`src/rtl/rnf_excl_seq_tracker_pkg.sv`:
```
// Shared CHI-E field widths, opcodes, RespErr codes and per-LP exclusive FSM encoding
// for the requester-side exclusive sequencer.
package rnf_excl_seq_tracker_pkg;

  localparam int LPID_W             = 5;
  localparam int ADDR_W             = 48;
  localparam int TXNID_W            = 12;
  localparam int OPCODE_W           = 7;
  localparam int CACHE_BLOCK_OFFSET = 6;
  localparam int LINE_W             = ADDR_W - CACHE_BLOCK_OFFSET;

  localparam logic [OPCODE_W-1:0] OP_READNOSNP      = 7'h04;
  localparam logic [OPCODE_W-1:0] OP_WRITENOSNPFULL = 7'h1D;

  localparam logic [1:0] RESPERR_OK     = 2'b00;
  localparam logic [1:0] RESPERR_EXOKAY = 2'b01;

  typedef enum logic [1:0] {
    LP_IDLE    = 2'd0,
    LP_LD_PEND = 2'd1,
    LP_RSVD    = 2'd2,
    LP_ST_PEND = 2'd3
  } lp_state_t;

  // One outstanding exclusive per LP, so the LPID alone names the transaction.
  function automatic logic [TXNID_W-1:0] lpid_to_txnid(input logic [LPID_W-1:0] lpid);
    return {{(TXNID_W-LPID_W){1'b0}}, lpid};
  endfunction

endpackage

```
`src/rtl/rnf_excl_lp_entry.sv`:
```
// One LP's exclusive-access state and reserved line; exports busy/reserved and
// request/snoop line matches. State change is visible the cycle after its trigger.
module rnf_excl_lp_entry
  import rnf_excl_seq_tracker_pkg::*;
(
  input  logic              clk,
  input  logic              rst,
  input  logic              ld_go,
  input  logic              st_go,
  input  logic              st_fail,
  input  logic              rsp_hit,
  input  logic              rsp_exokay,
  input  logic              snp_inv_valid,
  input  logic [LINE_W-1:0] snp_line,
  input  logic [LINE_W-1:0] req_line,
  output logic              busy,
  output logic              reserved,
  output logic              req_match,
  output logic              snp_hit
);

  lp_state_t         state, state_nxt;
  logic [LINE_W-1:0] line, line_nxt;

  assign busy      = (state == LP_LD_PEND) || (state == LP_ST_PEND);
  assign reserved  = (state == LP_RSVD);
  assign req_match = reserved && (line == req_line);
  assign snp_hit   = snp_inv_valid && reserved && (line == snp_line);

  always_ff @(posedge clk or posedge rst) begin
    if (rst) begin
      state <= LP_IDLE;
      line  <= '0;
    end else begin
      state <= state_nxt;
      line  <= line_nxt;
    end
  end

  // Responses and request acceptance never coincide: the top stalls requests under rsp_valid.
  always_comb begin
    state_nxt = state;
    line_nxt  = line;
    if (rsp_hit) begin
      case (state)
        LP_LD_PEND: state_nxt = rsp_exokay ? LP_RSVD : LP_IDLE;
        LP_ST_PEND: state_nxt = LP_IDLE;
        default:    state_nxt = state;
      endcase
    end else if (ld_go) begin
      state_nxt = LP_LD_PEND;
      line_nxt  = req_line;
    end else if (st_go) begin
      state_nxt = LP_ST_PEND;
    end else if (st_fail || snp_hit) begin
      state_nxt = LP_IDLE;
    end
  end

endmodule

```
`src/rtl/rnf_excl_seq_tracker.sv`:
```
// Exclusive load/store sequencer: one reservation per LPID, Excl flits to TXREQ, pass/fail to core.
// Flit and result are registered (1 cycle); core_req_ready drops for busy LP, full flit slot, or rsp_valid.
module rnf_excl_seq_tracker
  import rnf_excl_seq_tracker_pkg::*;
#(
  parameter int NUM_LP = 4
) (
  input  logic                clk,
  input  logic                rst,
  input  logic                core_req_valid,
  output logic                core_req_ready,
  input  logic [LPID_W-1:0]   core_req_lpid,
  input  logic                core_req_store,
  input  logic [ADDR_W-1:0]   core_req_addr,
  output logic                txreq_valid,
  input  logic                txreq_ready,
  output logic [OPCODE_W-1:0] txreq_opcode,
  output logic                txreq_excl,
  output logic [LPID_W-1:0]   txreq_lpid,
  output logic [ADDR_W-1:0]   txreq_addr,
  output logic [TXNID_W-1:0]  txreq_txnid,
  input  logic                rsp_valid,
  input  logic [LPID_W-1:0]   rsp_lpid,
  input  logic [1:0]          rsp_resperr,
  input  logic                snp_inv_valid,
  input  logic [ADDR_W-1:0]   snp_inv_addr,
  output logic                excl_result_valid,
  output logic [LPID_W-1:0]   excl_result_lpid,
  output logic                excl_result_pass
);

  localparam int IDX_W = (NUM_LP > 1) ? $clog2(NUM_LP) : 1;

  logic [NUM_LP-1:0] lp_busy, lp_rsvd, lp_match, lp_snp_hit, lp_sel, lp_rsp;
  logic [IDX_W-1:0]  req_idx, rsp_idx;
  logic              req_in_range, rsp_in_range;
  logic              acc, ld_go, st_go, st_fail, store_ok, rsp_acc, rsp_exokay;

  assign req_idx      = core_req_lpid[IDX_W-1:0];
  assign rsp_idx      = rsp_lpid[IDX_W-1:0];
  assign req_in_range = {1'b0, core_req_lpid} < (LPID_W+1)'(NUM_LP);
  assign rsp_in_range = {1'b0, rsp_lpid} < (LPID_W+1)'(NUM_LP);
  assign rsp_exokay   = (rsp_resperr == RESPERR_EXOKAY);

  // Untracked LPIDs are never accepted.
  assign core_req_ready = req_in_range && !lp_busy[req_idx] &&
                          (!txreq_valid || txreq_ready) && !rsp_valid;

  // A same-cycle snoop hit on the target line clears the reservation before the store sees it.
  assign store_ok = lp_match[req_idx] && !lp_snp_hit[req_idx];
  assign acc      = core_req_valid && core_req_ready;
  assign ld_go    = acc && !core_req_store;
  assign st_go    = acc && core_req_store && store_ok;
  assign st_fail  = acc && core_req_store && !store_ok;
  assign rsp_acc  = rsp_valid && rsp_in_range && lp_busy[rsp_idx];

  for (genvar i = 0; i < NUM_LP; i++) begin : g_lp
    assign lp_sel[i] = req_in_range && (req_idx == IDX_W'(i));
    assign lp_rsp[i] = rsp_valid && (rsp_lpid == LPID_W'(i));

    rnf_excl_lp_entry u_entry (
      .clk           (clk),
      .rst           (rst),
      .ld_go         (ld_go && lp_sel[i]),
      .st_go         (st_go && lp_sel[i]),
      .st_fail       (st_fail && lp_sel[i]),
      .rsp_hit       (lp_rsp[i]),
      .rsp_exokay    (rsp_exokay),
      .snp_inv_valid (snp_inv_valid),
      .snp_line      (snp_inv_addr[ADDR_W-1:CACHE_BLOCK_OFFSET]),
      .req_line      (core_req_addr[ADDR_W-1:CACHE_BLOCK_OFFSET]),
      .busy          (lp_busy[i]),
      .reserved      (lp_rsvd[i]),
      .req_match     (lp_match[i]),
      .snp_hit       (lp_snp_hit[i])
    );
  end

  assign txreq_excl = txreq_valid;

  always_ff @(posedge clk or posedge rst) begin
    if (rst) begin
      txreq_valid  <= 1'b0;
      txreq_opcode <= '0;
      txreq_lpid   <= '0;
      txreq_addr   <= '0;
      txreq_txnid  <= '0;
    end else if (ld_go || st_go) begin
      txreq_valid  <= 1'b1;
      txreq_opcode <= ld_go ? OP_READNOSNP : OP_WRITENOSNPFULL;
      txreq_lpid   <= core_req_lpid;
      txreq_addr   <= core_req_addr;
      txreq_txnid  <= lpid_to_txnid(core_req_lpid);
    end else if (txreq_ready) begin
      txreq_valid  <= 1'b0;
    end
  end

  always_ff @(posedge clk or posedge rst) begin
    if (rst) begin
      excl_result_valid <= 1'b0;
      excl_result_lpid  <= '0;
      excl_result_pass  <= 1'b0;
    end else begin
      excl_result_valid <= rsp_acc || st_fail;
      if (rsp_acc) begin
        excl_result_lpid <= rsp_lpid;
        excl_result_pass <= rsp_exokay;
      end else if (st_fail) begin
        excl_result_lpid <= core_req_lpid;
        excl_result_pass <= 1'b0;
      end
    end
  end

endmodule

```
`config.mk`:
```
export PLATFORM = asap7
export DESIGN_NAME = rnf_excl_seq_tracker
export DESIGN_NICKNAME = d
export VERILOG_FILES = /design/src/rtl/rnf_excl_seq_tracker_pkg.sv /design/src/rtl/rnf_excl_lp_entry.sv /design/src/rtl/rnf_excl_seq_tracker.sv
export SDC_FILE = /design/constraint.sdc
export NUM_CORES = 1
export LEC_CHECK = 0
export ABC_CLOCK_PERIOD_IN_PS = 1960
export BUFFER_PORTS_ARGS = -buffer_cell BUFx2_ASAP7_75t_R
export CELL_PAD_IN_SITES_DETAIL_PLACEMENT = 1
export CELL_PAD_IN_SITES_GLOBAL_PLACEMENT = 1
export CORE_ASPECT_RATIO = 1.5
export CORE_MARGIN = 0.75
export CORE_UTILIZATION = 45
export CORNER = WC
export DETAILED_ROUTE_END_ITERATION = 12
export PLACE_DENSITY = 0.88
export SETUP_SLACK_MARGIN = 20.0
export SLEW_MARGIN = 30
export SYNTH_ARGS = -nofsm -noshare
export SYNTH_HDL_FRONTEND = slang
export SYNTH_SLANG_ARGS = --single-unit
export TNS_END_PERCENT = 100
```
`constraint.sdc`:
```
# times in ps, capacitances in fF
create_clock -name clk -period 1960 [get_ports clk]
set_input_delay 98 -clock clk [delete_from_list [all_inputs] [get_ports clk]]
set_output_delay 98 -clock clk [all_outputs]
set_load 5 [all_outputs]
```
`asap7_excerpts/config.mk`:
```
# Excerpt of asap7/config.mk
# A value set with ?= is a default, which the design's own settings replace.
export DONT_USE_CELLS          = *x1p*_ASAP7* *xp*_ASAP7*
export DONT_USE_CELLS          += SDF* ICG*
export IO_PLACER_H             ?= M4
export IO_PLACER_V             ?= M5
export MIN_ROUTING_LAYER       ?= M2
export MIN_CLK_ROUTING_LAYER   ?= M4
export MAX_ROUTING_LAYER       ?= M7
```
`asap7_excerpts/tech.lef`:
```
# Excerpt of asap7/lef/asap7_tech_1x_201209.lef
LAYER M2
  TYPE ROUTING ;
  DIRECTION HORIZONTAL ;
  WIDTH 0.018 ;
  PITCH 0.045 0.036 ;
END M2
LAYER M3
  TYPE ROUTING ;
  DIRECTION VERTICAL ;
  PITCH 0.036 ;
  WIDTH 0.018 ;
END M3
LAYER M4
  TYPE ROUTING ;
  DIRECTION HORIZONTAL ;
  PITCH 0.048 ;
  WIDTH 0.024 ;
END M4
LAYER M5
  TYPE ROUTING ;
  DIRECTION VERTICAL ;
  PITCH 0.048 ;
  WIDTH 0.024 ;
END M5
LAYER M6
  TYPE ROUTING ;
  DIRECTION HORIZONTAL ;
  PITCH 0.064 ;
  WIDTH 0.032 ;
END M6
LAYER M7
  TYPE ROUTING ;
  DIRECTION VERTICAL ;
  PITCH 0.064 ;
  WIDTH 0.032 ;
  TYPE ROUTING ;
  DIRECTION VERTICAL ;
END M7
# Excerpt of asap7/lef/asap7sc7p5t_28_R_1x_220121a.lef
SITE asap7sc7p5t
  CLASS CORE ;
  SIZE 0.054 BY 0.270 ;
END asap7sc7p5t
```
`asap7_excerpts/setRC.tcl`:
```
# Excerpt of asap7/setRC.tcl
# kohm/um and fF/um, for estimates until the routed wires are extracted.
set_layer_rc -layer M2 -resistance 4.62311E-02 -capacitance 1.84542E-01
set_layer_rc -layer M3 -resistance 3.63251E-02 -capacitance 1.53955E-01
set_layer_rc -layer M4 -resistance 2.03083E-02 -capacitance 1.89434E-01
set_layer_rc -layer M5 -resistance 1.93005E-02 -capacitance 1.71593E-01
set_layer_rc -layer M6 -resistance 1.18619E-02 -capacitance 1.76146E-01
set_layer_rc -layer M7 -resistance 1.25311E-02 -capacitance 1.47030E-01
set_wire_rc -signal -resistance 3.23151E-02 -capacitance 1.73323E-01
set_wire_rc -clock -resistance 5.13971E-02 -capacitance 1.44549E-01
```
`asap7_excerpts/cells.lib`:
```
/* Excerpt of the cell library that the flow read, with its values unchanged. Cells: for some kinds
   of gate, the type with the most instances after synthesis (run 1). It also covers part of the
   worst setup path after layout (run 1). Delay tables are given for some arcs of that path, cut to
   the rows and columns near its slews and loads. Of an arc's conditions, only those that set its
   delay on the path are kept. Further tables are examples, with their first few index points only.
   All files have the units and conditions of the first. Other cells, attributes and tables are
   omitted. */
/* asap7/lib/NLDM/asap7sc7p5t_AO_RVT_SS_nldm_211120.lib.gz */
library (asap7sc7p5t_AO_RVT_SS_nldm_211120) {
  delay_model : table_lookup;
  capacitive_load_unit (1,ff);
  leakage_power_unit : "1pW";
  time_unit : "1ps";
  voltage_unit : "1V";
  nom_temperature : 100;
  nom_voltage : 0.63;
  operating_conditions (PVT_0P63V_100C) {
    process : 1;
    temperature : 100;
    voltage : 0.63;
  }
  lu_table_template (delay_template_7x7_x1) {
    variable_1 : input_net_transition;
    variable_2 : total_output_net_capacitance;
  }
  cell (AO221x2_ASAP7_75t_R) {
    area : 0.16038;
    pin (Y) {
      direction : output;
      function : "(A1 * A2) + (B1 * B2) + (C)";
      max_capacitance : 92.16;
      timing () {
        related_pin : "B1";
        timing_sense : positive_unate;
        timing_type : combinational;
        when : "(A1 * !A2 * B2 * !C)";
        cell_fall (delay_template_7x7_x1) {
          index_1 ("10, 20, 40");
          index_2 ("11.52, 23.04");
          values ( \
            "86.1629, 115.76", \
            "88.4194, 118.015", \
            "93.5656, 123.172" \
          );
        }
      }
    }
    pin (A1) {
      direction : input;
      capacitance : 0.436488;
    }
    pin (A2) {
      direction : input;
      capacitance : 0.404571;
    }
    pin (B1) {
      direction : input;
      capacitance : 0.483565;
    }
    pin (B2) {
      direction : input;
      capacitance : 0.450588;
    }
    pin (C) {
      direction : input;
      capacitance : 0.447812;
    }
  }
}
/* asap7/lib/NLDM/asap7sc7p5t_OA_RVT_SS_nldm_211120.lib.gz */
library (asap7sc7p5t_OA_RVT_SS_nldm_211120) {
  lu_table_template (delay_template_7x7_x1) {
    variable_1 : input_net_transition;
    variable_2 : total_output_net_capacitance;
  }
  power_lut_template (power_template_7x7_x1) {
    variable_1 : input_transition_time;
    variable_2 : total_output_net_capacitance;
  }
  cell (OA21x2_ASAP7_75t_R) {
    area : 0.10206;
    leakage_power () {
      value : 2495.68;
    }
    pin (Y) {
      direction : output;
      function : "(A1 * B) + (A2 * B)";
      max_capacitance : 92.16;
      internal_power () {
        related_pin : "B";
        when : "(!A1 * A2)";
        rise_power (power_template_7x7_x1) {
          index_1 ("5, 10, 20");
          index_2 ("1.44, 2.88");
          values ( \
            "0.137654, 0.143701", \
            "0.135728, 0.141562", \
            "0.132475, 0.137758" \
          );
        }
      }
    }
    pin (A1) {
      direction : input;
      capacitance : 0.513005;
    }
    pin (A2) {
      direction : input;
      capacitance : 0.542924;
    }
    pin (B) {
      direction : input;
      capacitance : 0.531608;
    }
  }
  cell (OA33x2_ASAP7_75t_R) {
    area : 0.1458;
    pin (Y) {
      direction : output;
      function : "(A1 * B1) + (A1 * B2) + (A1 * B3) + (A2 * B1) + (A2 * B2) + (A2 * B3) + (A3 * B1) + (A3 * B2) + (A3 * B3)";
      max_capacitance : 92.16;
      timing () {
        related_pin : "B3";
        timing_sense : positive_unate;
        timing_type : combinational;
        when : "(A1 * !A2 * !A3 * !B1 * !B2)";
        cell_fall (delay_template_7x7_x1) {
          index_1 ("20, 40, 80");
          index_2 ("1.44, 2.88");
          values ( \
            "59.5156, 66.6483", \
            "64.6765, 71.7889", \
            "75.9655, 83.051" \
          );
        }
      }
    }
    pin (A1) {
      direction : input;
      capacitance : 0.47547;
    }
    pin (A2) {
      direction : input;
      capacitance : 0.447283;
    }
    pin (A3) {
      direction : input;
      capacitance : 0.509;
    }
    pin (B1) {
      direction : input;
      capacitance : 0.507334;
    }
    pin (B2) {
      direction : input;
      capacitance : 0.487607;
    }
    pin (B3) {
      direction : input;
      capacitance : 0.543279;
    }
  }
}
/* asap7/lib/NLDM/asap7sc7p5t_SEQ_RVT_SS_nldm_220123.lib */
library (asap7sc7p5t_SEQ_RVT_SS_nldm_220123) {
  lu_table_template (delay_template_7x7) {
    variable_1 : input_net_transition;
    variable_2 : total_output_net_capacitance;
  }
  power_lut_template (passive_power_template_7x1) {
    variable_1 : input_transition_time;
  }
  cell (DFFASRHQNx1_ASAP7_75t_R) {
    area : 0.37908;
    leakage_power () {
      value : 4004.39;
    }
    pin (QN) {
      direction : output;
      function : "IQN";
      max_capacitance : 46.08;
      timing () {
        related_pin : "CLK";
        timing_sense : non_unate;
        timing_type : rising_edge;
        cell_rise (delay_template_7x7) {
          index_1 ("10, 20, 40, 80");
          index_2 ("2.88, 5.76");
          values ( \
            "98.8772, 121.191", \
            "102.605, 124.919", \
            "109.524, 131.846", \
            "120.426, 142.748" \
          );
        }
      }
    }
    pin (CLK) {
      direction : input;
      capacitance : 0.433982;
      internal_power () {
        when : "(!D * !RESETN * !SETN * !QN)";
        rise_power (passive_power_template_7x1) {
          index_1 ("5, 10");
          values ( \
            "0.212268, 0.210696" \
          );
        }
      }
    }
    pin (D) {
      direction : input;
      capacitance : 0.527811;
    }
    pin (RESETN) {
      direction : input;
      capacitance : 0.704025;
    }
    pin (SETN) {
      direction : input;
      capacitance : 1.02641;
    }
    ff (IQN,IQNN) {
      clear : "!SETN";
      clocked_on : "CLK";
      next_state : "!D";
      preset : "!RESETN";
    }
  }
}
/* asap7/lib/NLDM/asap7sc7p5t_SIMPLE_RVT_SS_nldm_211120.lib.gz */
library (asap7sc7p5t_SIMPLE_RVT_SS_nldm_211120) {
  lu_table_template (delay_template_7x7_x1) {
    variable_1 : input_net_transition;
    variable_2 : total_output_net_capacitance;
  }
  cell (NAND2x1_ASAP7_75t_R) {
    area : 0.08748;
    leakage_power () {
      value : 1019.9;
    }
    pin (Y) {
      direction : output;
      function : "(!A) + (!B)";
      max_capacitance : 46.08;
    }
    pin (A) {
      direction : input;
      capacitance : 0.924899;
    }
    pin (B) {
      direction : input;
      capacitance : 0.924444;
    }
  }
  cell (NOR2x1_ASAP7_75t_R) {
    area : 0.08748;
    pin (Y) {
      direction : output;
      function : "(!A * !B)";
      max_capacitance : 46.08;
      timing () {
        related_pin : "B";
        timing_sense : negative_unate;
        timing_type : combinational;
        cell_rise (delay_template_7x7_x1) {
          index_1 ("20, 40, 80");
          index_2 ("0.72, 1.44, 2.88");
          values ( \
            "16.5138, 21.2471, 30.6211", \
            "20.4932, 26.8619, 36.9603", \
            "25.4163, 33.7926, 47.462" \
          );
        }
      }
    }
    pin (A) {
      direction : input;
      capacitance : 0.940205;
    }
    pin (B) {
      direction : input;
      capacitance : 0.955654;
    }
  }
  cell (OR5x1_ASAP7_75t_R) {
    area : 0.11664;
    pin (Y) {
      direction : output;
      function : "(A) + (B) + (C) + (D) + (E)";
      max_capacitance : 46.08;
      timing () {
        related_pin : "D";
        timing_sense : positive_unate;
        timing_type : combinational;
        cell_fall (delay_template_7x7_x1) {
          index_1 ("10, 20, 40");
          index_2 ("0.72, 1.44");
          values ( \
            "70.6704, 77.7571", \
            "72.6214, 79.7066", \
            "75.9131, 82.9926" \
          );
        }
      }
    }
    pin (A) {
      direction : input;
      capacitance : 0.483058;
    }
    pin (B) {
      direction : input;
      capacitance : 0.434739;
    }
    pin (C) {
      direction : input;
      capacitance : 0.433194;
    }
    pin (D) {
      direction : input;
      capacitance : 0.434474;
    }
    pin (E) {
      direction : input;
      capacitance : 0.47167;
    }
  }
  cell (XNOR2x2_ASAP7_75t_R) {
    area : 0.16038;
    pin (Y) {
      direction : output;
      function : "(A * B) + (!A * !B)";
      max_capacitance : 92.16;
      timing () {
        related_pin : "B";
        timing_sense : negative_unate;
        timing_type : combinational;
        when : "!A";
        cell_fall (delay_template_7x7_x1) {
          index_1 ("80, 160");
          index_2 ("1.44, 2.88");
          values ( \
            "69.093, 74.6678", \
            "80.7825, 86.3606" \
          );
        }
      }
    }
    pin (A) {
      direction : input;
      capacitance : 0.902191;
    }
    pin (B) {
      direction : input;
      capacitance : 0.858791;
    }
  }
}
```
* Use of the excerpt's cells after synthesis (run 1)
** Cells by type
- DFFASRHQNx1 :: count 239, area of all instances 90.600 sq um
- OA21x2 :: count 223, area of all instances 22.759 sq um
- NAND2x1 :: count 190, area of all instances 16.621 sq um
- XNOR2x2 :: count 86, area of all instances 13.793 sq um
- NOR2x1 :: count 64, area of all instances 5.599 sq um
- OR5x1 :: count 35, area of all instances 4.082 sq um
- OA33x2 :: count 3, area of all instances 0.437 sq um
- types not in the excerpt (31) :: count 820, area of all instances 94.508 sq um
- total :: count 1660, area of all instances 248.399 sq um

* Worst setup path after layout (run 1), arc by arc
Loads are pin plus wire capacitance. Wire resistance can move a delay away from a plain table lookup.
** Launch
- Kind :: reg-to-reg
- Clock arrival at the launching flip-flop :: 121.7 ps
** Arcs
- DFFASRHQNx1 :: pins CLK to QN, edges rise to rise, wire delay to the input 0.0 ps, input slew 23.8 ps, load capacitance 4.15 fF, cell delay 113.4 ps, arrival at the output 235.1 ps
- XNOR2x2 :: pins B to Y, edges rise to fall, wire delay to the input 0.8 ps, input slew 82.0 ps, load capacitance 1.97 fF, cell delay 71.4 ps, arrival at the output 307.3 ps
- OR5x1 :: pins E to Y, edges fall to fall, wire delay to the input 0.3 ps, input slew 23.2 ps, load capacitance 1.00 fF, cell delay 76.9 ps, arrival at the output 384.5 ps
- OR5x1 :: pins D to Y, edges fall to fall, wire delay to the input 0.1 ps, input slew 28.8 ps, load capacitance 0.67 fF, cell delay 73.6 ps, arrival at the output 458.1 ps
- OR4x1 :: pins D to Y, edges fall to fall, wire delay to the input 0.1 ps, input slew 25.0 ps, load capacitance 1.33 fF, cell delay 65.8 ps, arrival at the output 524.0 ps
- OA33x2 :: pins B3 to Y, edges fall to fall, wire delay to the input 0.3 ps, input slew 28.9 ps, load capacitance 1.09 fF, cell delay 60.1 ps, arrival at the output 584.3 ps
- AO221x2 :: pins B1 to Y, edges fall to fall, wire delay to the input 0.1 ps, input slew 24.5 ps, load capacitance 12.13 fF, cell delay 89.1 ps, arrival at the output 673.5 ps
- BUFx4 :: pins A to Y, edges fall to fall, wire delay to the input 2.8 ps, input slew 81.2 ps, load capacitance 3.49 fF, cell delay 67.5 ps, arrival at the output 743.9 ps
- BUFx16f :: pins A to Y, edges fall to fall, wire delay to the input 0.5 ps, input slew 23.9 ps, load capacitance 24.70 fF, cell delay 40.1 ps, arrival at the output 784.5 ps
- BUFx16f :: pins A to Y, edges fall to fall, wire delay to the input 7.0 ps, input slew 35.9 ps, load capacitance 22.01 fF, cell delay 41.0 ps, arrival at the output 832.6 ps
- AO21x1 :: pins A1 to Y, edges fall to fall, wire delay to the input 6.7 ps, input slew 36.8 ps, load capacitance 3.81 fF, cell delay 56.1 ps, arrival at the output 895.4 ps
- NOR2x1 :: pins B to Y, edges fall to rise, wire delay to the input 0.3 ps, input slew 48.0 ps, load capacitance 0.75 fF, cell delay 21.7 ps, arrival at the output 917.4 ps
** At the end point
- Data arrival time :: 917.5 ps
- Required time :: 2042.0 ps
- Path slack :: 1124.5 ps

==> results of run 1 <==
cells by family after synthesis:
logic type,Yosys count,synth area share
AND/OR/NAND/NOR,545,0.209
AO/OA/AOI/OAI,366,0.184
buffers and inverters,222,0.0569
flip-flops,239,0.365
XOR/XNOR,286,0.185
other,2,0.000352
sequential cells by signal, indices dropped and copies added (netlist names):
register	count
excl_result_lpid	5
excl_result_pass	1
excl_result_valid	1
g_lp.u_entry.line	168
g_lp.u_entry.state	8
txreq_addr	48
txreq_excl	1
txreq_opcode	2
txreq_txnid	5
Yosys cell counts, types with 7 or more instances:
library cell,count,area (um^2)
OR4x1,66,6.74
AND3x1,12,1.05
BUFx2,116,8.46
INVx1,88,3.85
OR3x1,25,2.19
OA21x2,223,22.8
AO211x2,52,12.1
AND4x1,68,6.94
AND5x1,36,4.20
NOR2x1,64,5.60
AND2x2,36,3.15
AO21x1,33,2.89
OAI22x1,7,1.02
DFFASRHQNx1,239,90.6
NAND2x1,190,16.6
XOR2x2,189,30.3
BUFx3,13,1.14
XNOR2x1,11,1.92
AO22x1,14,1.84
XNOR2x2,86,13.8
OR2x2,10,0.875
OR5x1,35,4.08
worst register-to-register path: stages, from the launching register on:
cell	delay, ps
DFFASRHQNx1	113
XNOR2x2	72
OR5x1	77
OR5x1	74
OR4x1	66
OA33x2	60
AO221x2	89
BUFx4	70
BUFx16f	41
BUFx16f	48
AO21x1	63
NOR2x1	22
layout make-up:
| type | instances | area share |
|---|---|---|
| Timing Repair Buffer | 214 | 0.0695 |
| Sequential cell | 239 | 0.323 |
| Multi-Input combinational cell | 1197 | 0.512 |
| Inverter | 88 | 0.0139 |
| Clock buffer | 22 | 0.0190 |
| Clock inverter | 2 | 0.00151 |
| Tap cell | 212 | 0.0220 |
| Tie cell | 249 | 0.0388 |
layer usage:
layer | vias to the layer above | track usage
M5 | 10 | 0.0690
M3 | 1761 | 0.337
M2 | 10500 | 0.296
M6 | 0 | 0.000101
M4 | 394 | 0.0402
M1 | 6188 | -
M7 | - | 0.0000882
final timing paths:
path / from / cells after the start / end / slack (ps)
max in group asynchronous: rst / 7 / g_lp[1].u_entry.line[12] / 1609
min in group clk: txreq_ready / 3 / txreq_excl / 20
worst min-delay path: rst / 3 / txreq_addr[44] / 13
worst max register to register: g_lp[1].u_entry.line[19] / 11 / excl_result_lpid[3] / 1124
worst min register to register: excl_result_lpid[3] / 1 / excl_result_lpid[3] / 88
worst max-delay path: g_lp[1].u_entry.line[19] / 11 / excl_result_lpid[3] / 1124
stage by stage:
stage	instance area, um^2	hold WS, ps	utilization	power (mW)
3_3_place_gp	270	87.7	0.491	0.195
4_1_cts	278	11.0	0.506	0.279
5_1_grt	280	9.48	0.511	0.287
2_1_floorplan	259	82.4	-	0.177
6_report	280	13.5	0.511	0.280
3_5_place_dp	272	87.6	0.496	0.197
power by group through the flow:
stage,combinational [mW],clock [mW],sequential [mW]
after floorplan,0.0602,0,0.117
after global placement,0.0789,0,0.116
after detailed placement,0.0807,0,0.116
after CTS,0.0810,0.0845,0.114
after global routing,0.0847,0.0877,0.114
final,0.0821,0.0842,0.114
placed cells by master, fill, tap and decap left out, types with 22 or more instances in the layout:
cell type    synthesis  routed
AND2x2              36      36
AND4x1              68      68
AND5x1              36      36
AO211x2             52      52
AO21x1              33      33
BUFx16f              0      22
BUFx2              116     186
DFFASRHQNx1        239     239
INVx1               88      87
NAND2x1            190     190
NOR2x1              64      64
OA21x2             223     223
OR3x1               25      25
OR4x1               66      66
OR5x1               35      35
TIEHIx1              1     239
XNOR2x2             86      86
XOR2x2             189     189
==> impl_metrics.json, run 1 <==
{
  "cts_setup_buffers": 0,
  "clk_pin_slew_worst_paths_ps": 24,
  "criticalPathCategory": "reg2reg",
  "cts.path.max_buffers": 3,
  "tns_ps": 0,
  "power_density_mw_per_mm2": 1000,
  "route.detailed.wl_per_inst_um": 3.70,
  "slew_viol_final": 0,
  "n_antenna_cell": 0,
  "finalNetCount": 2119,
  "synth_cells": 1660,
  "portBuffers": 180,
  "clkLatencyLatePin_ps": 123,
  "vias": 18900,
  "h-tree-depth": 1,
  "p_leak_nw": 2910,
  "drive_above_1_share": 0.421,
  "cp_max_fo": 23,
  "hold_path.class": "in2async",
  "p_clk_frac": 0.301,
  "cpPeakStageDelay_ps": 113,
  "stdcell_count": 2223,
  "grt.overflow.total": 0,
  "highest_layer": "M6",
  "ys_types": 38,
  "hpwlAfterDp_um": 6280,
  "wirelength_um": 8230,
  "core_um2": 549,
  "numCtsBuffers": 15,
  "vdd_drop_max_mv": 0.576,
  "swShare": 0.331,
  "grt_pass1_wl_um": 11400,
  "tightestPinTransition_ps": 220,
  "finalSetupViolCount": 0,
  "die_h_um": 30.3,
  "wl_m2_um": 2240,
  "dp_slack_ps": 1087,
  "grtUsageTotal": 0.153,
  "synth_top_flop_cell": "DFFASRHQNx1",
  "cts.sinks": 239,
  "fin_skew_ps": 13.1,
  "cp-end-kind": "register",
  "cts_tree": "done",
  "place_congestion": 0.739,
  "power.net_switching_uw": 92.9,
  "dp_cells": 2188,
  "cts_hold_buf": 1,
  "first_global_vias": 17700,
  "area_growth_pct": 12.9,
  "outcome": "finished clean",
  "hold_viol": 0,
  "routed_via_density": 8.48,
  "io_pins": 197,
  "path_cells": "XNOR2x2 > OR5x1 > OR5x1 > OR4x1 > OA33x2 > AO221x2 > BUFx4 > BUFx16f > BUFx16f > AO21x1 > NOR2x1",
  "cap_violations": 0,
  "yosys_warnings": 1,
  "fin_crit_sh": 0.426,
  "fmax_mhz": 1200,
  "path_buf_inv": 3,
  "crit_required_ps": 2042,
  "pwr-share-comb": 0.293,
  "power_frac_seq": 0.406,
  "start_util": 0.453,
  "fillers": 3489,
  "crit_family": "simple AND/OR/NAND/NOR gates",
  "async_flop_share": 1.00,
  "drtAntennaViolNets": 0,
  "ctsResizeCount": 0,
  "grt_max_degree": 85,
  "rsz0062_at_grt": "no",
  "slew_headroom": 0.313,
  "p_int_uw": 184,
  "cp-start-kind": "register",
  "drt-initial-drc-count": 488,
  "route.detailed.drc": 0,
  "num_rows": 106,
  "die_x_um": 20.7,
  "syn_area_um2": 248,
  "root_buffer": "BUFx8",
  "first_pass_iters": 5,
  "m4_length_um": 1140,
  "die_area_um2": 626,
  "fin_crit_ps": 836,
  "seqCellArea_um2": 90.6,
  "avgSynthCellArea_um2": 0.150,
  "timing.final.ws_setup_ps": 1124,
  "crit_slowest_cell": "DFFASRHQNx1",
  "multi_input_area_um2": 144,
  "wl_m3_um": 4260,
  "synth-seq-area-share": 0.365,
  "ys_ff_latch": 239,
  "worstPathArrival_ps": 918
}
No activity file was read; power rests on OpenSTA's default activity.
==> inputs of run 2 (changes only) <==
ABC_CLOCK_PERIOD_IN_PS = 672   (was 1960)
PLACE_DENSITY = 0.91   (was 0.88)
clock period = 672 ps   (was 1960 ps; I/O delays follow)
==> run 2 against run 1 <==
  * The run now ends with negative hold slack, negative setup slack unresolved
  * Via count increased by 11%
  * Clock skew increased by 1.8 ps
  * Largest power group unchanged
  * Hold slack got worse by 22 ps
  * Maximum frequency increased by 20%
  * Combinational power increased to 3.1 times the previous value
  * Final area increased by 6.2%
  * Total power increased to 3.0 times the previous value
  * Non-clock buffer count increased by 236
  * Utilization increased by 3.2 points
  * Die area unchanged
  * Critical path depth unchanged
==> impl_metrics.json, run 2 (synthesized netlist as in run 1, its figures left out) <==
{
  "fmax_mhz": 1440,
  "swShare": 0.341,
  "die_area_um2": 626,
  "cts.sinks": 239,
  "top_regs": "g_lp.u_entry.line: 168 flops, txreq_addr: 48 flops, g_lp.u_entry.state: 8 flops",
  "power_frac_seq": 0.390,
  "fin_crit_ps": 694,
  "routed_via_density": 8.49,
  "p_int_uw": 552,
  "rsz0062_at_grt": "yes",
  "first_global_vias": 19000,
  "vdd_drop_max_mv": 1.59,
  "crit_required_ps": 762,
  "finalSetupViolCount": 58,
  "top_register": "g_lp.u_entry.line",
  "grt.overflow.total": 0,
  "vias": 20900,
  "route.detailed.wl_per_inst_um": 3.80,
  "fillers": 3613,
  "drtAntennaViolNets": 0,
  "portBuffers": 180,
  "largest_reg_flops": 168,
  "n_antenna_cell": 0,
  "rr_endpoint": "txreq_addr[38]",
  "cp-start-kind": "register",
  "drive_above_1_share": 0.483,
  "grt_max_degree": 79,
  "final_cell_mix": "BUFx2 (396), DFFASRHQNx1 (239), TIEHIx1 (239)",
  "numCtsBuffers": 15,
  "place_congestion": 0.755,
  "hpwlAfterDp_um": 6940,
  "grt_pass1_wl_um": 12500,
  "cap_violations": 0,
  "hold_path.class": "in2async",
  "cts_tree": "done",
  "slew_headroom": 0.318,
  "r2r-start": "g_lp[1].u_entry.line[4]",
  "clk_pin_slew_worst_paths_ps": 29,
  "violations": "negative hold slack, negative setup slack",
  "final_common_cell": "BUFx2",
  "area_growth_pct": 19.9,
  "power.net_switching_uw": 287,
  "hold_slack_ps": -8.52,
  "timing.reg2reg.setup_slack_ps": -22,
  "ff2ff_path_depth": 11,
  "grtUsageTotal": 0.168,
  "power_uw": 842,
  "io_pins": 197,
  "route.detailed.drc": 0,
  "pwr-share-comb": 0.305,
  "outcome": "complete, but fails checks",
  "slew_viol_final": 0,
  "drt-initial-drc-count": 423,
  "root_buffer": "BUFx8",
  "wirelength_um": 9360,
  "start_util": 0.453,
  "first_pass_iters": 6,
  "finalNetCount": 2355,
  "worstPathArrival_ps": 784,
  "clkLatencyLatePin_ps": 125,
  "cp-end-kind": "register",
  "num_rows": 106,
  "timing.final.ws_setup_ps": -21.9,
  "die_h_um": 30.3,
  "tightestPinTransition_ps": 218,
  "die_x_um": 20.7,
  "core_um2": 549,
  "power_density_mw_per_mm2": 2830,
  "criticalPathCategory": "reg2reg",
  "p_clk_frac": 0.305,
  "utilization": 0.543,
  "p_leak_nw": 3290,
  "fin_crit_sh": 1.03,
  "cts.path.max_buffers": 3,
  "cp_max_fo": 21,
  "hold_viol": 9,
  "fin_skew_ps": 14.9,
  "h-tree-depth": 1
}
[run 2: cell types whose count changed in the layout (fill, tap and decap cells not counted), moves of 2 or more]
cell,previous run,this run
BUFx12f,3,7
BUFx6f,4,18
BUFx3,6,20
BUFx5,5,7
BUFx10,1,3
BUFx16f,22,14
BUFx2,186,396
[run 2: cell type report]
cell class / instances / area (um^2) / area share
multi-input combinational: 1197 / 144 / 0.482
tap: 212 / 6.18 / 0.0208
timing repair buffer: 450 / 36.7 / 0.123
clock inverter: 4 / 0.612 / 0.00206
sequential: 239 / 90.6 / 0.304
inverter: 88 / 3.92 / 0.0132
tie: 249 / 10.9 / 0.0366
clock buffer: 21 / 5.38 / 0.0181
[run 2: layer usage]
layer	GRT usage	up-vias	wire length, um
M7	0.00882	-	53
M6	0.00354	12	32
M5	0.0882	33	786
M4	0.0428	526	1330
M3	0.364	2267	4750
M2	0.317	11400	2410
M1	-	6662	-
[run 2: worst max path at each step]
stage	endpoint	slack, ps	from
floorplan	txreq_addr[10]	21	g_lp[1].u_entry.line[6]
global placement	txreq_addr[44]	4	g_lp[3].u_entry.line[31]
detailed placement	txreq_addr[39]	1	g_lp[1].u_entry.line[4]
CTS	txreq_addr[36]	4	g_lp[3].u_entry.line[40]
global route	txreq_addr[31]	-19	g_lp[1].u_entry.line[4]
finish	txreq_addr[38]	-22	g_lp[1].u_entry.line[4]
[run 2: power by group through the flow]
stage | registers [mW] | logic, mW | clock network [mW]
after CTS | 0.329 | 0.249 | 0.255
after floorplan | 0.336 | 0.172 | 0
after detailed placement | 0.335 | 0.242 | 0
after global placement | 0.334 | 0.240 | 0
after global routing | 0.329 | 0.263 | 0.265
final | 0.328 | 0.257 | 0.257
[run 2: timing repair]
item / CTS / global route
hold buffers: 69 / 2
pin swaps: 3 / 8
gates resized for setup: 17 / 7
setup buffers: 18 / 7
hold endpoints to repair: 128 / 3
cloned: 3 / 0
endpoints found under the setup margin: 60 / 65
[run 2: through the flow]
step           hold WS (ps)  worst slack (ps)  instances  area, um^2  setup TNS (ps)
2_1_floorplan          44.9              21.1       1907         259               0
3_3_place_gp           79.3              4.04       2332         282               0
3_5_place_dp           79.5              1.18       2332         282               0
4_1_cts                1.05              3.64       2447         296               0
5_1_grt              0.0474             -19.1       2460         298            -794
6_report              -8.52             -21.9       2460         298            -779
[run 2: worst max-delay path: stages (launching register included)]
cell and delay (ps):
DFFASRHQNx1 113, BUFx3 43, XOR2x2 53, AND4x1 50, AND5x1 67, AND4x1 63
AO222x2 50, AO221x2 44, BUFx10 52, BUFx12f 41, AO211x2 40, OA21x2 32
==> inputs of run 3 (changes only) <==
ABC_AREA = 1   (was default)
CORE_UTILIZATION = 44   (was 45)
PLACE_DENSITY = 0.9   (was 0.91)
==> run 3 against run 2 <==
  * The run now ends clean
  * Sequential share of layout area increased by 0.59 points
  * Clock skew down 1.1 ps
  * Global-route usage is 3.0 points lower
  * Critical endpoint is now txreq_addr[13]
==> impl_metrics.json, run 3 <==
{
  "outcome": "finished clean",
  "synth_top_area_cell": "DFFASRHQNx1",
  "die_x_um": 21.0,
  "place_congestion": 0.668,
  "path_buf_inv": 2,
  "p_clk_frac": 0.304,
  "yosys_warnings": 1,
  "drt-initial-drc-count": 245,
  "synth_top_flop_cell": "DFFASRHQNx1",
  "crit_slowest_cell": "DFFASRHQNx1",
  "cp_max_fo": 9,
  "utilization": 0.514,
  "tightestPinTransition_ps": 229,
  "cts.path.max_buffers": 3,
  "cp-end-kind": "register",
  "grt_pass1_wl_um": 10600,
  "swShare": 0.355,
  "grt_max_degree": 70,
  "top_register": "g_lp.u_entry.line",
  "route.detailed.drc": 0,
  "synth_commonest_cells": "NOR2x1 (328), NAND2x1 (319), DFFASRHQNx1 (239)",
  "power_density_mw_per_mm2": 2840,
  "path_cells": "NAND2x1 > OAI21x1 > NOR2x1 > NAND2x1 > NOR2x1 > NAND2x1 > NOR3x1 > NOR2x1 > NAND2x2 > OAI21x1 > AOI21x1 > BUFx6f > BUFx5 > NOR2x1 > NOR2x1",
  "cpMostUsedCell": "NOR2x1",
  "route.detailed.wl_per_inst_um": 2.96,
  "start_util": 0.442,
  "numCtsBuffers": 15,
  "fmax_mhz": 1560,
  "fin_skew_ps": 13.8,
  "power.net_switching_uw": 295,
  "cts_tree": "done",
  "finalSetupViolCount": 0,
  "grtUsageTotal": 0.138,
  "final_common_cell": "NOR2x1",
  "vdd_drop_max_mv": 1.47,
  "synth-seq-area-share": 0.360,
  "power_frac_seq": 0.389,
  "die_area_um2": 647,
  "syn_area_um2": 251,
  "first_global_vias": 17100,
  "io_pins": 197,
  "fin_crit_sh": 0.951,
  "slew_viol_final": 0,
  "portBuffers": 180,
  "vias": 18300,
  "first_pass_iters": 5,
  "drive_above_1_share": 0.347,
  "die_h_um": 30.8,
  "cts.sinks": 239,
  "clk_pin_slew_worst_paths_ps": 24,
  "cp-start-kind": "register",
  "final_cell_mix": "NOR2x1 (325), NAND2x1 (319), BUFx2 (315)",
  "async_flop_share": 1.00,
  "crit_family": "simple AND/OR/NAND/NOR gates",
  "avgSynthCellArea_um2": 0.138,
  "finalNetCount": 2435,
  "clkLatencyLatePin_ps": 125,
  "root_buffer": "BUFx8",
  "p_int_uw": 532,
  "hpwlAfterDp_um": 5690,
  "pwr-share-comb": 0.307,
  "cap_violations": 0,
  "h-tree-depth": 1,
  "synth_top_area_share": 0.360,
  "fin_crit_ps": 639,
  "hold_path.class": "in2reg",
  "synth_cells": 1826,
  "grt.overflow.total": 0,
  "core_um2": 568,
  "drtAntennaViolNets": 0,
  "synth_area_leaders": "DFFASRHQNx1 (36%), NOR2x1 (11%), NAND2x1 (11%)",
  "rsz0062_at_grt": "yes",
  "worstPathArrival_ps": 724,
  "wirelength_um": 7540,
  "crit_required_ps": 757,
  "largest_reg_flops": 168,
  "hold_viol": 0,
  "area_growth_pct": 16.2,
  "n_antenna_cell": 0,
  "synth.most_common_cell": "NOR2x1",
  "ys_ff_latch": 239,
  "top_regs": "g_lp.u_entry.line: 168 flops, txreq_addr: 48 flops, g_lp.u_entry.state: 8 flops",
  "p_leak_nw": 3030,
  "cpPeakStageDelay_ps": 121,
  "tns_ps": 0,
  "num_rows": 108,
  "criticalPathCategory": "reg2reg",
  "routed_via_density": 7.20,
  "power_uw": 830,
  "slew_headroom": 0.283,
  "ys_types": 31
}
-- run 3: cell types whose count changed in the layout (fill, tap and decap cells not counted), sizes merged, moves of 43 or more --
cell | before | now
AO211 | 52 | 0
AND4 | 68 | 16
OA21 | 223 | 119
OR4 | 66 | 1
XOR2 | 189 | 141
BUF | 471 | 364
NOR2 | 64 | 342
NAND2 | 190 | 321
AOI21 | 6 | 62
INV | 91 | 134
OAI21 | 4 | 54
-- run 3: path summary, 6_finish.rpt --
kind | startpoint | end | slack, ps | cells after the start
worst max register to register | g_lp[2].u_entry.line[12] | txreq_addr[13] | 33 | 15
max in group asynchronous | rst | g_lp[1].u_entry.line[29] | 419 | 8
worst max-delay path | g_lp[2].u_entry.line[12] | txreq_addr[13] | 33 | 15
min in group asynchronous | rst | txreq_addr[39] | 15 | 5
worst min register to register | excl_result_pass | excl_result_pass | 84 | 1
worst min-delay path | core_req_addr[41] | g_lp[2].u_entry.line[35] | 2 | 3
-- run 3: area by class of cell --
class | instances | area, um^2
repair buffers | 344 | 26.9
inverters | 130 | 5.93
flip-flops and latches | 239 | 90.6
well taps | 216 | 6.30
multi-input cells | 1341 | 146
clock buffers | 20 | 5.10
clock inverters | 4 | 0.467
tie cells | 249 | 10.9
fillers | 3838 | 276
-- run 3: power by group through the flow --
stage	sequential (mW)	combinational (mW)	clock, mW
after floorplan	0.330	0.186	0
after global placement	0.328	0.239	0
after detailed placement	0.329	0.242	0
after CTS	0.323	0.252	0.252
after global routing	0.324	0.265	0.262
final	0.323	0.255	0.253
-- run 3: per-layer routing --
| metal | GRT usage | wire, um |
|---|---|---|
| M4 | 0.0215 | 722 |
| M6 | 0 | 0 |
| M3 | 0.331 | 4220 |
| M2 | 0.273 | 2260 |
| M7 | 0 | 0 |
| M5 | 0.0383 | 324 |
-- run 3: worst min-delay path: cells and delay by family --
family	cells	cell delay (ps)
buffers and inverters	2	70
AOI/OAI and AO/OA	1	43
-- run 3: cells by family (layout without fill, tap and decap cells) --
logic type | after synthesis | in the layout | synth area share
AND/OR/NAND/NOR | 756 | 756 | 0.274
AO/OA/AOI/OAI | 319 | 319 | 0.136
XOR/XNOR | 266 | 266 | 0.170
buffers and inverters | 244 | 498 | 0.0597
flip-flops | 239 | 239 | 0.360
other | 2 | 249 | 0.000348
-- run 3: timing repair --
item	4_1_cts	5_1_grt
hold buffers	105	3
setup buffers	0	16
setup endpoints to repair	0	51
resized for setup	0	10
hold endpoints to repair	261	4
-- run 3: through the flow --
stage | cell area, um^2 | hold slack, ps | setup WS (ps) | cells
6_report | 292 | 1.50 | 32.7 | 2543
4_1_cts | 290 | 0.0399 | 29.9 | 2522
3_5_place_dp | 277 | 68.9 | 36.7 | 2393
3_3_place_gp | 277 | 67.7 | 47.7 | 2393
2_1_floorplan | 262 | 39.7 | 72.5 | 2073
5_1_grt | 292 | 0.209 | 18.6 | 2543
